<file path="src/rtl/mem_arb_pkg.sv">
// Shared types for the I/D memory arbiter: FSM states, port select, bus widths.
// Latency: n/a (types only).
// Backpressure: n/a (types only).
package mem_arb_pkg;
    localparam int WORD_W = 32;
    localparam int ADR_W  = 30;

    typedef enum logic [1:0] {IDLE, ACCESS, RESP} state_t;
    typedef enum logic {SEL_I, SEL_D} sel_t;
endpackage

</file>
<file path="src/rtl/mem_arbiter_if.sv">
// I-fetch port, D load/store port and single-port memory bundle around mem_arbiter.
// Latency: n/a (wires only).
// Backpressure: requests are held by the master until the matching gnt.
interface mem_arbiter_if;
    import mem_arb_pkg::*;

    logic              i_req;
    logic [WORD_W-1:0] i_adr;
    logic              i_gnt;
    logic              i_rvalid;
    logic [WORD_W-1:0] i_rdata;
    logic              i_err;

    logic              d_req;
    logic              d_we;
    logic [WORD_W-1:0] d_adr;
    logic [WORD_W-1:0] d_wdata;
    logic              d_gnt;
    logic              d_rvalid;
    logic [WORD_W-1:0] d_rdata;
    logic              d_err;

    logic              mem_en;
    logic              mem_we;
    logic [ADR_W-1:0]  mem_adr;
    logic [WORD_W-1:0] mem_wdata;
    logic [WORD_W-1:0] mem_rdata;

    modport slave (
        input  i_req, i_adr, d_req, d_we, d_adr, d_wdata, mem_rdata,
        output i_gnt, i_rvalid, i_rdata, i_err,
        output d_gnt, d_rvalid, d_rdata, d_err,
        output mem_en, mem_we, mem_adr, mem_wdata
    );

    modport master (
        output i_req, i_adr, d_req, d_we, d_adr, d_wdata, mem_rdata,
        input  i_gnt, i_rvalid, i_rdata, i_err,
        input  d_gnt, d_rvalid, d_rdata, d_err,
        input  mem_en, mem_we, mem_adr, mem_wdata
    );
endinterface

</file>
<file path="src/rtl/mem_arb_pick.sv">
// Winner selection between I and D requests; MEM_ARB_RR_EN gives round-robin ties, else D priority with starvation override.
// Latency: combinational.
// Backpressure: none; the caller decides whether a grant may be issued this cycle.
module mem_arb_pick
    import mem_arb_pkg::*;
(
    input  logic i_req,
    input  logic d_req,
`ifdef MEM_ARB_RR_EN
    input  sel_t last_sel,
`else
    input  logic starve_hit,
`endif
    output logic any_req,
    output sel_t sel
);
    assign any_req = i_req | d_req;

    always_comb begin
        sel = SEL_D;
        if (i_req && !d_req) begin
            sel = SEL_I;
        end else if (i_req && d_req) begin
`ifdef MEM_ARB_RR_EN
            sel = (last_sel == SEL_D) ? SEL_I : SEL_D;
`else
            sel = starve_hit ? SEL_I : SEL_D;
`endif
        end
    end
endmodule

</file>
<file path="src/rtl/mem_arbiter.sv">
// Shares one single-port word memory between I-fetch and D load/store ports; MEM_ARB_RR_EN selects round-robin ties.
// Latency: gnt combinational in the request cycle, rvalid/rdata/err registered LATENCY+1 cycles after gnt.
// Backpressure: one access in flight; requests wait for gnt, next grant may overlap the response cycle.
module mem_arbiter
    import mem_arb_pkg::*;
#(
    parameter int SIZE       = 64,
    parameter int LATENCY    = 1,
    parameter int STARVE_MAX = 4
) (
    input  logic         clk,
    input  logic         reset_n,
    mem_arbiter_if.slave bus
);
    state_t           state;
    logic [1:0]       lat_cnt;
    sel_t             owner;
    logic             owner_we;
    logic             owner_err;
    logic             any_req;
    sel_t             sel;
    logic             gnt;
    logic [ADR_W-1:0] sel_wadr;
    logic             in_rng;
    logic             sel_we;
    logic             mem_en_c;
    logic             mem_we_c;

    // Reset gating keeps the combinational grant path low while reset_n is asserted.
    assign gnt      = reset_n && any_req && (state == IDLE || state == RESP);
    assign sel_wadr = (sel == SEL_I) ? bus.i_adr[WORD_W-1:2] : bus.d_adr[WORD_W-1:2];
    assign in_rng   = (sel_wadr < ADR_W'(SIZE));
    assign sel_we   = (sel == SEL_D) && bus.d_we;
    assign mem_en_c = gnt && in_rng;
    assign mem_we_c = mem_en_c && sel_we;

    assign bus.i_gnt     = gnt && (sel == SEL_I);
    assign bus.d_gnt     = gnt && (sel == SEL_D);
    assign bus.mem_en    = mem_en_c;
    assign bus.mem_we    = mem_we_c;
    assign bus.mem_adr   = mem_en_c ? sel_wadr : '0;
    assign bus.mem_wdata = mem_we_c ? bus.d_wdata : '0;

`ifdef MEM_ARB_RR_EN
    sel_t last_sel;

    always_ff @(posedge clk or negedge reset_n) begin
        if (!reset_n) begin
            last_sel <= SEL_I;
        end else if (gnt) begin
            last_sel <= sel;
        end
    end

    mem_arb_pick u_pick (
        .i_req    (bus.i_req),
        .d_req    (bus.d_req),
        .last_sel (last_sel),
        .any_req  (any_req),
        .sel      (sel)
    );
`else
    localparam int CNT_W = (STARVE_MAX < 1) ? 1 : $clog2(STARVE_MAX + 1);

    logic [CNT_W-1:0] starve_cnt;
    logic             starve_hit;

    assign starve_hit = (starve_cnt == CNT_W'(STARVE_MAX));

    // Counts D grants that overtook a waiting I request; saturates at STARVE_MAX.
    always_ff @(posedge clk or negedge reset_n) begin
        if (!reset_n) begin
            starve_cnt <= '0;
        end else if (gnt) begin
            if (sel == SEL_I) begin
                starve_cnt <= '0;
            end else if (bus.i_req && !starve_hit) begin
                starve_cnt <= starve_cnt + CNT_W'(1);
            end
        end
    end

    mem_arb_pick u_pick (
        .i_req      (bus.i_req),
        .d_req      (bus.d_req),
        .starve_hit (starve_hit),
        .any_req    (any_req),
        .sel        (sel)
    );
`endif

    always_ff @(posedge clk or negedge reset_n) begin
        if (!reset_n) begin
            state        <= IDLE;
            lat_cnt      <= '0;
            owner        <= SEL_I;
            owner_we     <= 1'b0;
            owner_err    <= 1'b0;
            bus.i_rvalid <= 1'b0;
            bus.i_rdata  <= '0;
            bus.i_err    <= 1'b0;
            bus.d_rvalid <= 1'b0;
            bus.d_rdata  <= '0;
            bus.d_err    <= 1'b0;
        end else begin
            bus.i_rvalid <= 1'b0;
            bus.i_rdata  <= '0;
            bus.i_err    <= 1'b0;
            bus.d_rvalid <= 1'b0;
            bus.d_rdata  <= '0;
            bus.d_err    <= 1'b0;
            case (state)
                IDLE, RESP: begin
                    if (gnt) begin
                        state     <= ACCESS;
                        lat_cnt   <= 2'(LATENCY - 1);
                        owner     <= sel;
                        owner_we  <= sel_we;
                        owner_err <= !in_rng;
                    end else begin
                        state <= IDLE;
                    end
                end
                ACCESS: begin
                    if (lat_cnt == 2'd0) begin
                        state <= RESP;
                        // Out-of-range and store responses carry no data.
                        if (owner == SEL_I) begin
                            bus.i_rvalid <= 1'b1;
                            bus.i_err    <= owner_err;
                            bus.i_rdata  <= owner_err ? '0 : bus.mem_rdata;
                        end else begin
                            bus.d_rvalid <= 1'b1;
                            bus.d_err    <= owner_err;
                            bus.d_rdata  <= (owner_err || owner_we) ? '0 : bus.mem_rdata;
                        end
                    end else begin
                        lat_cnt <= lat_cnt - 2'd1;
                    end
                end
                default: state <= IDLE;
            endcase
        end
    end
endmodule
</file>
<file path="src/flat_wrapper.sv">
// flat-port wrapper written by rule: the top's interface ports become plain ports
module mem_arbiter_flat import mem_arb_pkg::*;
#(
    parameter int SIZE       = 64,
    parameter int LATENCY    = 1,
    parameter int STARVE_MAX = 4
)
  (clk, reset_n, bus_i_req, bus_i_adr, bus_d_req, bus_d_we, bus_d_adr, bus_d_wdata, bus_mem_rdata, bus_i_gnt, bus_i_rvalid, bus_i_rdata, bus_i_err, bus_d_gnt, bus_d_rvalid, bus_d_rdata, bus_d_err, bus_mem_en, bus_mem_we, bus_mem_adr, bus_mem_wdata);
  mem_arbiter_if bus_i ();
  input  logic clk;
  input  logic reset_n;
  input wire logic [$bits(bus_i.i_req)-1:0] bus_i_req;
  input wire logic [$bits(bus_i.i_adr)-1:0] bus_i_adr;
  input wire logic [$bits(bus_i.d_req)-1:0] bus_d_req;
  input wire logic [$bits(bus_i.d_we)-1:0] bus_d_we;
  input wire logic [$bits(bus_i.d_adr)-1:0] bus_d_adr;
  input wire logic [$bits(bus_i.d_wdata)-1:0] bus_d_wdata;
  input wire logic [$bits(bus_i.mem_rdata)-1:0] bus_mem_rdata;
  output wire logic [$bits(bus_i.i_gnt)-1:0] bus_i_gnt;
  output wire logic [$bits(bus_i.i_rvalid)-1:0] bus_i_rvalid;
  output wire logic [$bits(bus_i.i_rdata)-1:0] bus_i_rdata;
  output wire logic [$bits(bus_i.i_err)-1:0] bus_i_err;
  output wire logic [$bits(bus_i.d_gnt)-1:0] bus_d_gnt;
  output wire logic [$bits(bus_i.d_rvalid)-1:0] bus_d_rvalid;
  output wire logic [$bits(bus_i.d_rdata)-1:0] bus_d_rdata;
  output wire logic [$bits(bus_i.d_err)-1:0] bus_d_err;
  output wire logic [$bits(bus_i.mem_en)-1:0] bus_mem_en;
  output wire logic [$bits(bus_i.mem_we)-1:0] bus_mem_we;
  output wire logic [$bits(bus_i.mem_adr)-1:0] bus_mem_adr;
  output wire logic [$bits(bus_i.mem_wdata)-1:0] bus_mem_wdata;
  assign bus_i.i_req = bus_i_req;
  assign bus_i.i_adr = bus_i_adr;
  assign bus_i.d_req = bus_d_req;
  assign bus_i.d_we = bus_d_we;
  assign bus_i.d_adr = bus_d_adr;
  assign bus_i.d_wdata = bus_d_wdata;
  assign bus_i.mem_rdata = bus_mem_rdata;
  assign bus_i_gnt = bus_i.i_gnt;
  assign bus_i_rvalid = bus_i.i_rvalid;
  assign bus_i_rdata = bus_i.i_rdata;
  assign bus_i_err = bus_i.i_err;
  assign bus_d_gnt = bus_i.d_gnt;
  assign bus_d_rvalid = bus_i.d_rvalid;
  assign bus_d_rdata = bus_i.d_rdata;
  assign bus_d_err = bus_i.d_err;
  assign bus_mem_en = bus_i.mem_en;
  assign bus_mem_we = bus_i.mem_we;
  assign bus_mem_adr = bus_i.mem_adr;
  assign bus_mem_wdata = bus_i.mem_wdata;
  mem_arbiter #(.SIZE(SIZE), .LATENCY(LATENCY), .STARVE_MAX(STARVE_MAX)) u_core (.clk(clk), .reset_n(reset_n), .bus(bus_i));
endmodule
</file>
<file path="config.mk">
export PLATFORM = asap7
export DESIGN_NAME = mem_arbiter_flat
export DESIGN_NICKNAME = d
export VERILOG_FILES = /design/src/rtl/mem_arb_pkg.sv /design/src/rtl/mem_arbiter_if.sv /design/src/rtl/mem_arb_pick.sv /design/src/rtl/mem_arbiter.sv /design/src/flat_wrapper.sv
export SDC_FILE = /design/constraint.sdc
export NUM_CORES = 1
export LEC_CHECK = 0
export BUFFER_PORTS_ARGS = -buffer_cell BUFx4_ASAP7_75t_R
export CAP_MARGIN = 15
export CORE_ASPECT_RATIO = 0.5
export CORE_MARGIN = 1.5
export CORE_UTILIZATION = 45
export CORNER = TC
export DETAILED_ROUTE_END_ITERATION = 8
export PLACE_DENSITY = 0.84
export SLEW_MARGIN = 20
export SYNTH_ARGS = -nofsm -noshare
export SYNTH_HDL_FRONTEND = slang
export SYNTH_SLANG_ARGS = --single-unit
</file>
<file path="constraint.sdc">
# times in ps, capacitances in fF
create_clock -name clk -period 410 [get_ports clk]
set_input_delay 61.5 -clock clk [delete_from_list [all_inputs] [get_ports clk]]
set_output_delay 61.5 -clock clk [all_outputs]
set_load 10 [all_outputs]
</file>
==> impl_metrics.tcl, run 1 <==
set metrics [dict create \
    top_area_cell_type_share_of_the_netlist_area_pct 55.0 \
    via_per_inst 5.53 \
    criticalPathCategory "register to primary output" \
    p_leak_nw 83.6 \
    crit_arrival_ps 335 \
    max-vdd-ir-drop_v 0.00212 \
    number_of_hold_slack_violations_in_the_final_timing_report 0 \
    design.portCount 267 \
    synth.area.top_cells "DFFASRHQNx1_ASAP7_75t_R, AND2x2_ASAP7_75t_R, AND2x4_ASAP7_75t_R" \
    hold_path.class "input port to async pin" \
    die_height_um 10.7 \
    result_of_the_run "completed" \
    worst_ep_required_time_ps 349 \
    drc 0 \
    clockBufferDepth 2 \
    worst_slew_margin_rel_pct 48.0 \
    floorplan.rows 28 \
    portBuffers 238 \
    ys.flop_type "DFFASRHQNx1_ASAP7_75t_R" \
    worst_reg2reg_setup_slack_ps 122 \
    critPathSlowestCell "DFFASRHQNx1_ASAP7_75t_R" \
    crit_end "bus_mem_wdata[11]" \
    worstReg2RegEnd "u_core.bus.d_rdata[30]" \
    grt_pass1_vias 4404 \
    detail-route-antenna-nets 0 \
    tns_ps 0 \
    post_synth_most_frequent_cells "DFFASRHQNx1_ASAP7_75t_R, INVx1_ASAP7_75t_R, AND2x2_ASAP7_75t_R, BUFx2_ASAP7_75t_R, AND2x4_ASAP7_75t_R" \
    holdWs_ps 3.91 \
    horizontal_extent_of_the_die_um 18.5 \
    wl_per_cell_um 1.93 \
    design.final.nets 821 \
    number_of_buffers_created_by_cts 9 \
    design.core.area_um2 117 \
    timing.critical_path.max_delay_family "buffers and inverters" \
    tritoncts "built" \
    synth_top_area_cell "DFFASRHQNx1_ASAP7_75t_R" \
    synth.cell_area_um2 53.8 \
    hpwl_um 1250 \
    clock.fmax_ghz 2.52 \
    worstSetupPathDepth 7 \
    worst_r2r_path_depth 6 \
    avgSynthCellArea_um2 0.148 \
    crit-reg2reg-launch "u_core.state[0]" \
    max_capacitance_violation_count 0 \
    power_density_nw_per_um2 5140 \
    synth-seq-cells 78 \
    final_period_minus_worst_setup_slack_ps 397 \
    synthesis.yosys.warnings 1 \
    grt_pass1_wl_um 2180 \
    setup_viol_count_final 0 \
    setup_repair_after_global_routing_missed_its_margin "no" \
    worst-path-max-fanout 24 \
    overall_via_count_from_detail_route 4142 \
    overflow 0 \
    fillerInstances 584 \
    first_iter_violations 52 \
    worst-slew-pin-transition_ps 167 \
    drt-total-wl_um 1440 \
    ys_async_sr_fraction_pct 100 \
    timing.final.max_slew_violations 0 \
    list_of_cells_traversed_by_the_critical_path "INVx1, AO31x2, NAND2x2, AND4x2, BUFx10, AND2x4, BUFx4" \
    n_diodes 0 \
    h-tree-depth 3 \
    initial_util_pct 46.0 \
    fin_worst_skew_ps 4.41 \
    yosysUniqueCellTypes 28 \
    cts.reportedPaths.clkPinSlew_ps 24 \
    critPathBufInv 3 \
    worstSkewPairLatency_ps 63 \
    critical_path.endpoint_type "primary output" \
    ys_seq_area_share_pct 55.0 \
    drt_pre_antenna_iters 4 \
    cts_sinks 78 \
    globalRouteTotalUtil_pct 8.87 \
    crit_start "u_core.starve_cnt[2]" \
    gp_congestion 0.576 \
    layout-area-overhead-vs-synth_pct 56.3 \
    crit_path_start_kind "register" \
    final-seq-area_um2 29.6 \
    pin_count_of_the_biggest_net_entering_global_routing 57 \
    post_cts_hold_buffer_count 0 \
    proportion_of_layout_cells_with_a_drive_suffix_above_1_pct 53.8 \
    post-route-period-util_pct 96.7 \
    multi_input_area_um2 17.5 \
    ctsRootBufferMaster "BUFx4_ASAP7_75t_R" \
    worst_path_largest_cell_delay_ps 63 \
    syn-instance-count 364 \
    floorplan.die_area_um2 198 \
]
flip-flops by register name (all words and copies together) (netlist names):
name                 flops
u_core.bus.i_err         1
u_core.starve_cnt        3
u_core.bus.d_err         1
u_core.owner_err         1
u_core.bus.i_rdata      32
u_core.bus.d_rdata      32
u_core.bus.d_rvalid      1
u_core.owner_we          1
u_core.owner             1
u_core.state             2
u_core.lat_cnt           2
u_core.bus.i_rvalid      1
stage by stage:
| step | setup slack, ps | cell area [µm²] | utilization, % | power [W] | instances |
|---|---|---|---|---|---|
| after floorplan | 63.7 | 58.1 | - | 0.000224 | 464 |
| after global placement | 21.4 | 81.4 | 69.7 | 0.000267 | 727 |
| after detailed placement | 20.3 | 81.4 | 69.7 | 0.000268 | 727 |
| after CTS | 11.0 | 83.9 | 71.8 | 0.000431 | 747 |
| after global routing | 0.474 | 84.0 | 72.0 | 0.000446 | 749 |
| final | 13.4 | 84.0 | 72.0 | 0.000432 | 749 |
layer usage:
metal	vias up	global-route usage [%]	share of wire (%)	wire (µm)
M2	1981	12.3	23	332
M1	1612	-	-	-
M6	0	0	0	0
M7	-	0	0	0
M3	358	18.3	48	686
M4	191	6.38	15	216
M5	0	7.20	14	206
worst register-to-register path, stage delays in order (launching register included):
cell	delay [ps]
DFFASRHQNx1_ASAP7_75t_R	75
INVx1_ASAP7_75t_R	19
AND2x2_ASAP7_75t_R	28
AND4x1_ASAP7_75t_R	38
AND3x1_ASAP7_75t_R	27
BUFx3_ASAP7_75t_R	45
AND2x2_ASAP7_75t_R	39
placed cells by master, fill, tap and decap left out, drive strengths merged, types with 2 or more instances in the layout:
| cell | instances |
|---|---|
| OR4 | 9 |
| TIEHI | 78 |
| AND2 | 101 |
| AO21 | 12 |
| AOI21 | 2 |
| NAND2 | 3 |
| NOR2 | 4 |
| AND4 | 5 |
| TIELO | 24 |
| DFFASRHQN | 78 |
| OR5 | 3 |
| BUF | 265 |
| INV | 79 |
| AND3 | 19 |
what timing repair did:
action,in CTS,in global routing
setup endpoints to repair,33,19
pin swaps,1,1
resized for setup,2,0
setup buffers,4,2
gates cloned,0,0
where the power goes:
part / leakage (nW) / internal, W / switching [W] / total [W]
clock: 2.58 / 0.0000875 / 0.0000731 / 0.000161
combinational: 69.8 / 0.0000531 / 0.0000652 / 0.000118
sequential: 11.2 / 0.000144 / 0.00000937 / 0.000153
area by class of cell:
type                            count  share of cell area, %
Inverter                           78                   4.06
Clock buffer                       15                   2.29
Tie cell                          102                   5.31
Clock inverter                      1                  0.104
Multi-Input combinational cell    169                   20.8
Sequential cell                    78                   35.2
Tap cell                           56                   1.94
Timing Repair Buffer              250                   30.3
kinds of logic (layout without fill, tap and decap cells):
group	Yosys count	after routing	synth area share [%]
other cells	2	102	0.163
flops	78	78	55.0
buf+inv	115	344	12.4
simple gates	148	148	28.1
compound gates	21	21	4.29
worst min path at each step:
stage / cells past startpoint / slack, ps / from / endpoint
CTS: 1 / 4 / reset_n / u_core.bus.i_rdata[17]
detailed placement: 1 / 65 / u_core.lat_cnt[1] / u_core.lat_cnt[1]
floorplan: 0 / 40 / reset_n / u_core.bus.d_err
global placement: 1 / 65 / u_core.lat_cnt[1] / u_core.lat_cnt[1]
global route: 1 / 0.5 / reset_n / u_core.bus.i_rdata[17]
finish: 1 / 4 / reset_n / u_core.bus.i_rdata[17]
No activity file was read; power rests on OpenSTA's default activity.
==> inputs of run 2 (changes only) <==
- BUFFER_PORTS_ARGS: -buffer_cell BUFx4_ASAP7_75t_R -> not set
- CORE_UTILIZATION: 45 -> 63
- DONT_BUFFER_PORTS: not set -> 1
- PLACE_DENSITY: 0.84 -> 0.83
==> run 2 against run 1 <==
Die area fell by 23%. Register-to-register slack got worse by 48 ps. Clock power fell by 7%. Sequential share of layout area rose by 12 points. Core utilization rose by 5.2 points. Global-route usage rose by 1.7 points. Worst setup slack got worse by 3.1 ps. Non-clock buffer count fell by 208. Critical path type unchanged. Critical endpoint is now bus_mem_wdata[28]. Largest cell class unchanged. Largest power group is now sequential cells.
==> impl_metrics.tcl, run 2 (synthesis gave the netlist of run 1 again) <==
set metrics [dict create \
    result_of_the_run "completed" \
    worst-slew-pin-transition_ps 121 \
    crit_arrival_ps 338 \
    overall_via_count_from_detail_route 3457 \
    gp_congestion 0.704 \
    multi_input_area_um2 18.4 \
    layout-area-overhead-vs-synth_pct 16.0 \
    max-vdd-ir-drop_v 0.00323 \
    initial_util_pct 66.5 \
    hold_path.class "input port to async pin" \
    pin_count_of_the_biggest_net_entering_global_routing 79 \
    wl_per_cell_um 2.55 \
    critical_path.endpoint_type "primary output" \
    grt_pass1_vias 3468 \
    clock.fmax_ghz 2.50 \
    setup_repair_after_global_routing_missed_its_margin "no" \
    post-route-period-util_pct 97.5 \
    timing.final.max_slew_violations 0 \
    fin_worst_skew_ps 3.65 \
    globalRouteTotalUtil_pct 10.6 \
    criticalPathCategory "register to primary output" \
    cts.reportedPaths.clkPinSlew_ps 23 \
    layout.cells.most_common_list "INVx1_ASAP7_75t_R, DFFASRHQNx1_ASAP7_75t_R, TIEHIx1_ASAP7_75t_R, AND2x2_ASAP7_75t_R, BUFx2_ASAP7_75t_R" \
    die_height_um 9.53 \
    floorplan.rows 23 \
    overflow 0 \
    largestRegisters "u_core.bus.d_rdata x32, u_core.bus.i_rdata x32, u_core.starve_cnt x3" \
    number_of_buffers_created_by_cts 9 \
    floorplan.die_area_um2 153 \
    proportion_of_layout_cells_with_a_drive_suffix_above_1_pct 35.3 \
    design.portCount 267 \
    via_per_inst 6.51 \
    fillerInstances 362 \
    final-seq-area_um2 29.6 \
    p_leak_nw 46.2 \
    holdWs_ps 3.99 \
    n_diodes 0 \
    first_iter_violations 88 \
    detail-route-antenna-nets 0 \
    grt_pass1_wl_um 1990 \
    ctsRootBufferMaster "BUFx4_ASAP7_75t_R" \
    cts_sinks 78 \
    worst-path-max-fanout 10 \
    tns_ps 0 \
    design.core.area_um2 80.8 \
    worst_slew_margin_rel_pct 62.2 \
    place_area_um2 56.6 \
    number_of_hold_slack_violations_in_the_final_timing_report 0 \
    tritoncts "built" \
    power_density_nw_per_um2 6190 \
    drc 0 \
    clockBufferDepth 2 \
    crit_path_start_kind "register" \
    drt-total-wl_um 1350 \
    portBuffers 0 \
    horizontal_extent_of_the_die_um 16.1 \
    worst_ep_required_time_ps 349 \
    setup_viol_count_final 0 \
    final_period_minus_worst_setup_slack_ps 400 \
    drt_pre_antenna_iters 3 \
    hpwl_um 1100 \
    max_capacitance_violation_count 0 \
    design.final.nets 613 \
    final_design_area_no_fill_um2 62.3 \
    h-tree-depth 3 \
    worstSkewPairLatency_ps 63 \
]
-- run 2: worst paths after layout --
path,slack (ps),start,end,depth (start not counted)
worst min register to register,66,u_core.lat_cnt[1],u_core.lat_cnt[1],1
worst max-delay path,10,u_core.starve_cnt[2],bus_mem_wdata[28],6
worst max register to register,73,u_core.state[0],u_core.bus.d_rdata[10],6
worst min-delay path,4,reset_n,u_core.bus.d_rvalid,1
min in group clk,10,bus_d_we,u_core.owner_we,2
max in group asynchronous,364,reset_n,u_core.bus.d_rdata[14],1
-- run 2: layer usage --
layer	GRT usage (%)	vias up	wire, µm
M4	8.27	150	244
M6	0	0	0
M5	6.89	0	156
M7	0	-	0
M3	21.0	396	612
M2	16.7	1715	340
M1	-	1196	-
-- run 2: worst max-delay path, stage by stage, from the launching register on --
cell                     delay [ps]
DFFASRHQNx1_ASAP7_75t_R          64
INVx1_ASAP7_75t_R                24
AO31x2_ASAP7_75t_R               36
NAND2x2_ASAP7_75t_R              25
AND4x2_ASAP7_75t_R               42
BUFx5_ASAP7_75t_R                39
AND2x4_ASAP7_75t_R               38
-- run 2: layout make-up --
| cell class | instances | area share [%] |
|---|---|---|
| well taps | 46 | 2.15 |
| inverters | 78 | 5.47 |
| clock inverters | 4 | 0.514 |
| flip-flops and latches | 78 | 47.4 |
| multi-input cells | 169 | 29.5 |
| clock buffers | 12 | 2.41 |
| tie cells | 102 | 7.16 |
| repair buffers | 42 | 5.40 |
-- run 2: timing repair --
action | in CTS | in global routing
hold buffers | 34 | 0
setup endpoints to repair | 38 | 19
setup buffers | 1 | 3
pin swaps | 0 | 1
endpoints found under the hold margin | 143 | 0
-- run 2: report_power, final --
group          internal, W  switching, W
Sequential        0.000143    0.00000848
Combinational    0.0000235     0.0000607
Clock            0.0000723     0.0000771
-- run 2: metrics by stage --
stage          util (%)  total power, W  std cells  setup WS, ps
5_1_grt            77.1        0.000398        531          2.64
4_1_cts            75.8        0.000383        528         0.623
2_1_floorplan         -        0.000224        464          63.7
6_report           77.1        0.000386        531          10.3
3_5_place_dp       70.1        0.000223        477          51.2
3_3_place_gp       70.1        0.000221        477          54.0
